[src/rtl/pipe_pkg.sv]
// Shared pipeline definitions: register-address width, writeback-select encodings
// and the execute-stage control bundle used by the ID/EX, EX/MEM and MEM/WB registers.
package pipe_pkg;

    localparam int REG_ADDR_W = 5;

    localparam logic [1:0] RESULT_SRC_ALU = 2'b00;
    localparam logic [1:0] RESULT_SRC_MEM = 2'b01;
    localparam logic [1:0] RESULT_SRC_PC4 = 2'b10;

    // ALU control is kept outside the struct because its width is a parameter of each stage.
    typedef struct packed {
        logic       valid;
        logic       reg_write;
        logic [1:0] result_src;
        logic       mem_write;
        logic       jump;
        logic       branch;
        logic       jalr_ctrl;
        logic       alu_src;
        logic [2:0] funct3;
    } ctrl_e_t;

    localparam int CTRL_E_W = $bits(ctrl_e_t);

endpackage

[src/rtl/pipe_reg_en_clr.sv]
// Generic pipeline flop bank: synchronous rst, then clear, then enable, in priority order.
// Latency 1 cycle; en_i=0 holds the stored value.
module pipe_reg_en_clr #(
    parameter int W = 8
) (
    input  logic         clk,
    input  logic         rst,
    input  logic         clr_i,
    input  logic         en_i,
    input  logic [W-1:0] d_i,
    output logic [W-1:0] q_o
);

    logic [W-1:0] data_q;
    logic [W-1:0] data_d;

    always_comb begin
        data_d = data_q;
        if (clr_i) begin
            data_d = '0;
        end else if (en_i) begin
            data_d = d_i;
        end
    end

    always_ff @(posedge clk) begin
        if (rst) begin
            data_q <= '0;
        end else begin
            data_q <= data_d;
        end
    end

    assign q_o = data_q;

endmodule

[src/rtl/decode_execute_reg.sv]
// ID/EX pipeline register, 1-cycle latency; StallE holds, FlushE loads a bubble (flush wins).
// ID_EX_PERF_CNT_EN builds a saturating bubble/stall counter; otherwise BubbleCountE is tied to 0.
module decode_execute_reg
    import pipe_pkg::*;
#(
    parameter int D_WIDTH       = 32,
    parameter int ALUCTRL_WIDTH = 4
) (
    input  logic                     clk,
    input  logic                     rst,
    input  logic                     StallE,
    input  logic                     FlushE,
    input  logic                     ValidD,
    input  logic                     RegWriteD,
    input  logic [1:0]               ResultSrcD,
    input  logic                     MemWriteD,
    input  logic                     JumpD,
    input  logic                     BranchD,
    input  logic                     JALRctrlD,
    input  logic                     ALUSrcD,
    input  logic [ALUCTRL_WIDTH-1:0] ALUControlD,
    input  logic [2:0]               funct3D,
    input  logic [D_WIDTH-1:0]       RD1D,
    input  logic [D_WIDTH-1:0]       RD2D,
    input  logic [D_WIDTH-1:0]       PCD,
    input  logic [D_WIDTH-1:0]       PCPlus4D,
    input  logic [D_WIDTH-1:0]       ImmExtD,
    input  logic [REG_ADDR_W-1:0]    Rs1D,
    input  logic [REG_ADDR_W-1:0]    Rs2D,
    input  logic [REG_ADDR_W-1:0]    RdD,
    output logic                     ValidE,
    output logic                     RegWriteE,
    output logic [1:0]               ResultSrcE,
    output logic                     MemWriteE,
    output logic                     JumpE,
    output logic                     BranchE,
    output logic                     JALRctrlE,
    output logic                     ALUSrcE,
    output logic [ALUCTRL_WIDTH-1:0] ALUControlE,
    output logic [2:0]               funct3E,
    output logic [D_WIDTH-1:0]       RD1E,
    output logic [D_WIDTH-1:0]       RD2E,
    output logic [D_WIDTH-1:0]       PCE,
    output logic [D_WIDTH-1:0]       PCPlus4E,
    output logic [D_WIDTH-1:0]       ImmExtE,
    output logic [REG_ADDR_W-1:0]    Rs1E,
    output logic [REG_ADDR_W-1:0]    Rs2E,
    output logic [REG_ADDR_W-1:0]    RdE,
    output logic [31:0]              BubbleCountE
);

    localparam int CTRL_W = CTRL_E_W + ALUCTRL_WIDTH;
    localparam int DATA_W = 5 * D_WIDTH + 3 * REG_ADDR_W;

    ctrl_e_t             ctrl_d;
    ctrl_e_t             ctrl_q;
    logic [CTRL_W-1:0]   ctrl_bus_q;
    logic [DATA_W-1:0]   data_bus_d;
    logic [DATA_W-1:0]   data_bus_q;
    logic                slot_live;

    // An invalid slot, or a write targeting x0, must never commit architectural state.
    assign slot_live = ValidD;

    always_comb begin
        ctrl_d            = '0;
        ctrl_d.valid      = ValidD;
        ctrl_d.reg_write  = RegWriteD & slot_live & (RdD != '0);
        ctrl_d.result_src = ResultSrcD;
        ctrl_d.mem_write  = MemWriteD & slot_live;
        ctrl_d.jump       = JumpD & slot_live;
        ctrl_d.branch     = BranchD & slot_live;
        ctrl_d.jalr_ctrl  = JALRctrlD;
        ctrl_d.alu_src    = ALUSrcD;
        ctrl_d.funct3     = funct3D;
    end

    assign data_bus_d = {RD1D, RD2D, PCD, PCPlus4D, ImmExtD, Rs1D, Rs2D, RdD};

    pipe_reg_en_clr #(.W(CTRL_W)) u_ctrl_reg (
        .clk   (clk),
        .rst   (rst),
        .clr_i (FlushE),
        .en_i  (~StallE),
        .d_i   ({ctrl_d, ALUControlD}),
        .q_o   (ctrl_bus_q)
    );

    pipe_reg_en_clr #(.W(DATA_W)) u_data_reg (
        .clk   (clk),
        .rst   (rst),
        .clr_i (FlushE),
        .en_i  (~StallE),
        .d_i   (data_bus_d),
        .q_o   (data_bus_q)
    );

    assign ctrl_q      = ctrl_bus_q[CTRL_W-1:ALUCTRL_WIDTH];
    assign ALUControlE = ctrl_bus_q[ALUCTRL_WIDTH-1:0];
    assign ValidE      = ctrl_q.valid;
    assign RegWriteE   = ctrl_q.reg_write;
    assign ResultSrcE  = ctrl_q.result_src;
    assign MemWriteE   = ctrl_q.mem_write;
    assign JumpE       = ctrl_q.jump;
    assign BranchE     = ctrl_q.branch;
    assign JALRctrlE   = ctrl_q.jalr_ctrl;
    assign ALUSrcE     = ctrl_q.alu_src;
    assign funct3E     = ctrl_q.funct3;

    assign {RD1E, RD2E, PCE, PCPlus4E, ImmExtE, Rs1E, Rs2E, RdE} = data_bus_q;

`ifdef ID_EX_PERF_CNT_EN
    logic [31:0] bubble_cnt_q;
    logic [31:0] bubble_cnt_d;

    always_comb begin
        bubble_cnt_d = bubble_cnt_q;
        if ((FlushE || StallE) && (bubble_cnt_q != 32'hFFFF_FFFF)) begin
            bubble_cnt_d = bubble_cnt_q + 32'd1;
        end
    end

    always_ff @(posedge clk) begin
        if (rst) begin
            bubble_cnt_q <= '0;
        end else begin
            bubble_cnt_q <= bubble_cnt_d;
        end
    end

    assign BubbleCountE = bubble_cnt_q;
`else
    assign BubbleCountE = '0;
`endif

endmodule

[config.mk]
export PLATFORM = ihp-sg13g2
export DESIGN_NAME = decode_execute_reg
export DESIGN_NICKNAME = d
export VERILOG_FILES = /design/src/rtl/pipe_pkg.sv /design/src/rtl/pipe_reg_en_clr.sv /design/src/rtl/decode_execute_reg.sv
export SDC_FILE = /design/constraint.sdc
export NUM_CORES = 1
export LEC_CHECK = 0
export ABC_AREA = 1
export BUFFER_PORTS_ARGS = -buffer_cell sg13g2_buf_2
export CAP_MARGIN = 0
export CORE_ASPECT_RATIO = 2
export CORE_MARGIN = 20
export CORE_UTILIZATION = 49
export DETAILED_ROUTE_END_ITERATION = 10
export PLACE_DENSITY = 0.83
export SETUP_SLACK_MARGIN = 0.2
export SLEW_MARGIN = 25
export SYNTH_ARGS = -nofsm -noshare
export SYNTH_HDL_FRONTEND = slang
export SYNTH_SLANG_ARGS = --single-unit
export TNS_END_PERCENT = 10
[constraint.sdc]
create_clock -name clk -period 0.8 [get_ports clk]
set_input_delay 0.04 -clock clk [delete_from_list [all_inputs] [get_ports clk]]
set_output_delay 0.04 -clock clk [all_outputs]
set_load 0.02 [all_outputs]
[ihp-sg13g2_excerpts/config.mk]
# Some lines of ihp-sg13g2/config.mk
# A value set with ?= is a default, which the design's own settings replace.
export DONT_USE_CELLS += \
sg13g2_lgcp_1 \
sg13g2_sighold \
sg13g2_slgcp_1 \
sg13g2_dfrbp_2
export CORE_MARGIN ?= 17.5
export PLACE_DENSITY ?= 0.65
export MIN_ROUTING_LAYER    ?= Metal2
export MAX_ROUTING_LAYER    ?= Metal5
[ihp-sg13g2_excerpts/tech.lef]
# Some lines of ihp-sg13g2/lef/sg13g2_tech.lef
LAYER Metal2
  TYPE ROUTING ;
  DIRECTION VERTICAL ;
  PITCH 0.48 ;
  WIDTH 0.20 ;
END Metal2
LAYER Metal3
  TYPE ROUTING ;
  DIRECTION HORIZONTAL ;
  PITCH 0.42 ;
  WIDTH 0.20 ;
END Metal3
LAYER Metal4
  TYPE ROUTING ;
  DIRECTION VERTICAL ;
  PITCH 0.48 ;
  WIDTH 0.20 ;
END Metal4
LAYER Metal5
  TYPE ROUTING ;
  DIRECTION HORIZONTAL ;
  PITCH 0.42 ;
  WIDTH 0.20 ;
END Metal5
# Some lines of ihp-sg13g2/lef/sg13g2_stdcell.lef
SITE CoreSite
  CLASS CORE ;
  SIZE 0.48 BY 3.78 ;
END CoreSite
[ihp-sg13g2_excerpts/setRC.tcl]
# Some lines of ihp-sg13g2/setRC.tcl
# kohm/um and pF/um, for estimates until the routed wires are extracted.
set_layer_rc -layer Metal2 -resistance 2.53519E-03 -capacitance 1.69121E-04
set_layer_rc -layer Metal3 -resistance 1.54329E-03 -capacitance 1.82832E-04
set_layer_rc -layer Metal4 -resistance 6.31424E-04 -capacitance 1.66454E-04
set_layer_rc -layer Metal5 -resistance 6.84051E-04 -capacitance 8.57431E-05
set_wire_rc -signal -resistance 2.07259E-03 -capacitance 1.73072E-04
set_wire_rc -clock -resistance 2.48603E-03 -capacitance 1.44812E-04
[ihp-sg13g2_excerpts/cells.lib]
/* Excerpt of the cell library that the flow read, with its values unchanged. It holds, for a
   selection of cell families, the type with the most total area after synthesis. It also covers
   part of the worst setup path after synthesis. Some of that path's arcs have their delay table, in
   full. The other tables are samples, cut to their first index points. Other cells, attributes and
   tables are omitted. */
/* ihp-sg13g2/lib/sg13g2_stdcell_typ_1p20V_25C.lib */
library (sg13g2_stdcell_typ_1p20V_25C) {
  delay_model : table_lookup;
  capacitive_load_unit (1,pf);
  leakage_power_unit : "1pW";
  time_unit : "1ns";
  voltage_unit : "1V";
  nom_temperature : 25;
  nom_voltage : 1.2;
  operating_conditions (sg13g2_stdcell_typ_1p20V_25C) {
    process : 1;
    temperature : 25;
    voltage : 1.2;
  }
  lu_table_template (TIMING_DELAY_7x7ds1) {
    variable_1 : input_net_transition;
    variable_2 : total_output_net_capacitance;
  }
  power_lut_template (passive_POWER_7x1ds1) {
    variable_1 : input_transition_time;
  }
  cell (sg13g2_a21oi_1) {
    area : 9.072;
    cell_leakage_power : 114.477;
    pin (Y) {
      direction : "output";
      function : "!((A1*A2)+B1)";
      timing () {
        related_pin : "A1";
        timing_sense : negative_unate;
        timing_type : combinational;
        cell_fall (TIMING_DELAY_7x7ds1) {
          index_1 ("0.0186, 0.0966, 0.174, 0.3294, 0.6408, 1.263, 2.5074");
          index_2 ("0.001, 0.0234, 0.039, 0.0648, 0.108, 0.18, 0.3");
          values ( \
            "0.0394872, 0.134277, 0.198303, 0.303911, 0.480465, 0.77393, 1.26324", \
            "0.0686326, 0.176287, 0.240891, 0.346468, 0.522885, 0.816986, 1.30587", \
            "0.0868663, 0.213236, 0.281434, 0.38842, 0.564757, 0.85844, 1.34795", \
            "0.112125, 0.271752, 0.351187, 0.467424, 0.647851, 0.941855, 1.43065", \
            "0.147382, 0.359059, 0.459309, 0.598676, 0.801644, 1.10879, 1.59943", \
            "0.194549, 0.483526, 0.615471, 0.796653, 1.04631, 1.40214, 1.92879", \
            "0.256659, 0.649864, 0.832757, 1.07519, 1.40579, 1.85542, 2.48437" \
          );
        }
      }
    }
    pin (A1) {
      direction : "input";
      capacitance : 0.00301392;
    }
    pin (A2) {
      direction : "input";
      capacitance : 0.00304949;
    }
    pin (B1) {
      direction : "input";
      capacitance : 0.00287829;
    }
  }
  cell (sg13g2_buf_8) {
    area : 23.5872;
    cell_leakage_power : 692.69;
    pin (X) {
      direction : "output";
      function : "A";
      timing () {
        related_pin : "A";
        timing_sense : positive_unate;
        timing_type : combinational;
        cell_fall (TIMING_DELAY_7x7ds1) {
          index_1 ("0.0186, 0.0966, 0.174, 0.3294, 0.6408, 1.263, 2.5074");
          index_2 ("0.001, 0.1872, 0.312, 0.5184, 0.864, 1.44, 2.4");
          values ( \
            "0.0630408, 0.128584, 0.164302, 0.222447, 0.319423, 0.480942, 0.749679", \
            "0.100198, 0.166951, 0.202729, 0.260967, 0.357986, 0.519298, 0.787991", \
            "0.124937, 0.193854, 0.229647, 0.287936, 0.384826, 0.546217, 0.814808", \
            "0.160674, 0.234479, 0.270332, 0.328381, 0.425315, 0.58644, 0.855168", \
            "0.209615, 0.292884, 0.329405, 0.386781, 0.483137, 0.643491, 0.912004", \
            "0.270826, 0.368124, 0.405768, 0.465241, 0.5607, 0.720198, 0.98756", \
            "0.347584, 0.465706, 0.509064, 0.569767, 0.666411, 0.82741, 1.09411" \
          );
        }
      }
    }
    pin (A) {
      direction : "input";
      capacitance : 0.00856578;
    }
  }
  cell (sg13g2_dfrbpq_1) {
    area : 48.9888;
    cell_leakage_power : 510.516;
    pin (Q) {
      direction : "output";
      function : "IQ";
    }
    pin (CLK) {
      direction : "input";
      capacitance : 0.00276968;
      internal_power () {
        rise_power (passive_POWER_7x1ds1) {
          index_1 ("0.0186, 0.0966, 0.174");
          values ( \
            "0.0110468, 0.0106605, 0.0106869" \
          );
        }
      }
    }
    pin (D) {
      direction : "input";
      capacitance : 0.00141962;
    }
    pin (RESET_B) {
      direction : "input";
      capacitance : 0.00508666;
    }
    ff (IQ,IQN) {
      clear : "RESET_B'";
      clocked_on : "CLK";
      next_state : "D";
    }
  }
  cell (sg13g2_inv_1) {
    area : 5.4432;
    cell_leakage_power : 63.0032;
    pin (Y) {
      direction : "output";
      function : "!(A)";
    }
    pin (A) {
      direction : "input";
      capacitance : 0.00286745;
    }
  }
  cell (sg13g2_o21ai_1) {
    area : 9.072;
    cell_leakage_power : 126.64;
    pin (Y) {
      direction : "output";
      function : "!((A1+A2)*B1)";
    }
    pin (A1) {
      direction : "input";
      capacitance : 0.00337155;
    }
    pin (A2) {
      direction : "input";
      capacitance : 0.0033406;
    }
    pin (B1) {
      direction : "input";
      capacitance : 0.00320963;
    }
  }
}
# Use of the excerpt's cells after synthesis

Cells by type:

| cell type                     | number | total area (sq um) |
|---|---|---|
| dfrbpq_1                      | 191    | 9356.9 |
| a21oi_1                       | 188    | 1705.5 |
| o21ai_1                       | 186    | 1687.4 |
| buf_8                         | 46     | 1085.0 |
| inv_1                         | 188    | 1023.3 |
| types not in the excerpt (13) | 67     | 615.0 |
| total                         | 866    | 15473.1 |

# Worst setup path after synthesis, arc by arc

Ideal clock, no wire load.

Kind: input-to-reg
Input arrival: 0.0400 ns

Arc by arc:

| cell type | arc     | transitions  | input transition (ns) | fanout | output load (pF) | cell delay (ns) |
|---|---|---|---|---|---|---|
| buf_8     | A to X  | fall to fall | 0.0000                | 6      | 0.0261           | 0.0630 |
| inv_4     | A to Y  | fall to rise | 0.0247                | 4      | 0.0404           | 0.0476 |
| buf_16    | A to X  | rise to rise | 0.0491                | 10     | 0.0871           | 0.0879 |
| buf_8     | A to X  | rise to rise | 0.0366                | 10     | 0.0767           | 0.0943 |
| buf_8     | A to X  | rise to rise | 0.0516                | 10     | 0.0299           | 0.0832 |
| a21oi_1   | A1 to Y | rise to fall | 0.0297                | 1      | 0.0014           | 0.0455 |

Data arrival time: 0.4615 ns
Data required time: 0.6780 ns
Slack: 0.2165 ns

==> flow_summary.json <==
{
  "required_ns": 1.03,
  "fmax_mhz": 1250,
  "ir_drop_mv": 25.8,
  "core_sq_um": 30800,
  "die_x_um": 166,
  "finalSetupViolCount": 1,
  "ys.warnings.count": 1,
  "netlist_area_sq_um": 15500,
  "final_nets": 1962,
  "synth_flop_cell": "dfrbpq_1",
  "cts_tree": "built",
  "drc": 0,
  "wl_metal2_mm": 32.7,
  "yosysSeqAreaShare_pct": 60.5,
  "worst_setup_path_start_kind": "input pin",
  "postRouteAntennaNets": 0,
  "dr.pass1.iters": 5,
  "drv_fanout": 1,
  "cts_sinks": 191,
  "hp-start": "StallE",
  "synthCells": 866,
  "synth_cell_type_count": 18,
  "power_mw": 26.6,
  "finalHoldViolations": 0,
  "area_growth_pct": 83.3,
  "crit_arrival_ns": 1.03,
  "dr_wl_metal3_mm": 30.5,
  "insertion_delay_ns": 0.37,
  "finalMaxSlewViolations": 0,
  "p_sw_mw": 5.34,
  "dr_wl_metal4_mm": 8.68,
  "taps": 0,
  "drt-initial-drc-count": 1264,
  "fp-row-count": 65,
  "avgRoutedWirePerCell_um": 40.8,
  "pwr-share-seq_pct": 51.8,
  "p_int_mw": 21.3,
  "grt_usage_pct": 17.9,
  "clockRootBuffer": "buf_8",
  "grt_start_max_net_pins": 17,
  "maxCapViolCount": 0,
  "cp_max_fo": 8,
  "period_needed_ns": 0.800,
  "power.share.clock_pct": 35.3,
  "start_util_pct": 50.3,
  "via_count": 10966,
  "slew_headroom_pct": 90.9,
  "finalCoreUtilization_pct": 92.1,
  "synth_top_area_share_pct": 60.5,
  "portBuffers": 385,
  "ys_top_cells_by_count": "dfrbpq_1 (191), a21oi_1 (188), inv_1 (188)",
  "tightest_slew_ns": 0.227,
  "finalWorstSetupSlack_ns": -0.000346,
  "path_clk_slew_ns": 0.04,
  "diodes": 0,
  "synth_most_common_cell": "dfrbpq_1",
  "violations": "max-fanout violations, negative setup slack",
  "hold_path_class": "in -> reg",
  "cts_buffer_depth": 3,
  "synthTopCellsByArea": "dfrbpq_1 (60%), a21oi_1 (11%), o21ai_1 (11%)",
  "rsz0062_at_grt": "true",
  "die_h_um": 291,
  "ys_ff_latch": 191,
  "endpoint_kind": "flop",
  "r2r_start": "u_data_reg.q_o[93]",
  "syn_avg_cell_area_sq_um": 17.9,
  "swShare_pct": 20.1,
  "worstSetupPathType": "in -> reg",
  "dp_slack_ns": -0.176,
  "io_pins": 418,
  "synth_top_cell_by_area": "dfrbpq_1",
  "period_share_pct": 100,
  "fin_worst_skew_ns": 0,
  "grt_antenna_before_repair": 0,
  "die_area_sq_um": 48300,
  "status": "complete, but fails checks",
  "finalSetupTns_ns": -0.000346,
  "drive_gt1_share_pct": 38.6,
  "combPwrFrac_pct": 12.9,
  "htreeDepth": 5,
  "grt_pass1_wl_mm": 93.4,
  "dp_hpwl_mm": 33.7,
  "p_per_area_nw_per_um2": 938,
  "grt_pass1_vias": 10411,
  "wl_mm": 72.1,
  "cts_buffers": 49,
  "grt-ovfl-total": 0,
  "vias_per_cell": 6.21,
  "gp_routability_congestion": 0.640,
  "leakagePower_nw": 583,
  "cp-startpoint": "StallE"
}
-- final timing paths --
path                              end  slack (ns)  cells past startpoint
setup reg to reg   u_data_reg.q_o[93]        0.06                      3
hold reg to reg    u_data_reg.q_o[13]        0.34                      2
hold / removal    u_data_reg.q_o[104]        0.06                      5
setup / recovery  u_data_reg.q_o[174]     -0.0003                      8
-- through the flow --
step                      hold slack (ns)  cells  cell area, sq um
after floorplan                     0.139   1087             17100
after global placement              0.208   1488             20600
after detailed placement            0.211   1491             20600
after CTS                        0.000885   1751             27900
after global routing               0.0422   1766             28400
final                              0.0584   1766             28400
-- final cells by class --
type                    instances  area [sq um]
multi-input cells             389          3520
inverters                     189          1030
flip-flops and latches        191          9670
clock inverters                 1          5.44
clock buffers                  49          1500
fillers                       593          2420
tie cells                     223          1620
repair buffers                724         11000
-- flip-flops by register name, indices dropped and copies added (netlist names) --
register / cells
u_ctrl_reg.q_o: 16
u_data_reg.q_o: 175
-- power by group through the flow --
stage          clock network (mW)  registers (mW)  logic, mW
2_1_floorplan                   0            13.8      0.891
3_3_place_gp                    0            13.6       1.85
3_5_place_dp                    0            13.6       1.91
4_1_cts                      8.98            13.7       2.94
5_1_grt                      9.70            13.8       3.57
6_report                     9.38            13.8       3.44
-- metal layers --
metal	GRT usage, %	share of wire, %	vias to the layer above
Metal5	0.0360	0.24	-
Metal4	1.51	12	30
Metal3	27.0	42	1006
Metal2	45.5	45	5443
Metal1	-	-	4487
-- cell families after synthesis --
family / Yosys count / synth area share [%]
buffers and inverters: 284 / 16.7
other: 2 / 0.0938
and+or+nand+nor: 12 / 0.633
DFF: 191 / 60.5
AOI/OAI and AO/OA: 377 / 22.1
-- layout by cell type (no fill, tap or decap) --
cell type / synthesis / final
nand2_2: 1 / 1
dfrbpq_2: 0 / 173
tiehi: 1 / 191
buf_2: 15 / 233
buf_1: 32 / 73
nand3_1: 1 / 1
buf_4: 0 / 12
inv_4: 1 / 1
inv_1: 188 / 189
o21ai_1: 186 / 186
nor2_2: 1 / 1
a22oi_1: 3 / 3
a21oi_1: 188 / 188
nand2_1: 3 / 3
buf_16: 2 / 17
buf_8: 46 / 244
dlygate4sd3_1: 0 / 194
dfrbpq_1: 191 / 18
tielo: 1 / 32
nor2b_1: 1 / 1
nor2_1: 5 / 5
-- worst max-delay path, stage by stage --
cell	delay, ns
buf_2	0.08
inv_4	0.06
buf_16	0.09
buf_8	0.08
buf_1	0.21
buf_4	0.20
o21ai_1	0.11
a21oi_1	0.15
-- repair_timing --
item,in CTS,in global routing
resized for setup,314,46
hold endpoints to repair,191,0
setup buffers,16,15
gates cloned,0,0
pin swaps,0,0
endpoints found under the setup margin,191,224
hold buffers,194,0
Note: power is estimated with default switching activity, not from simulation.
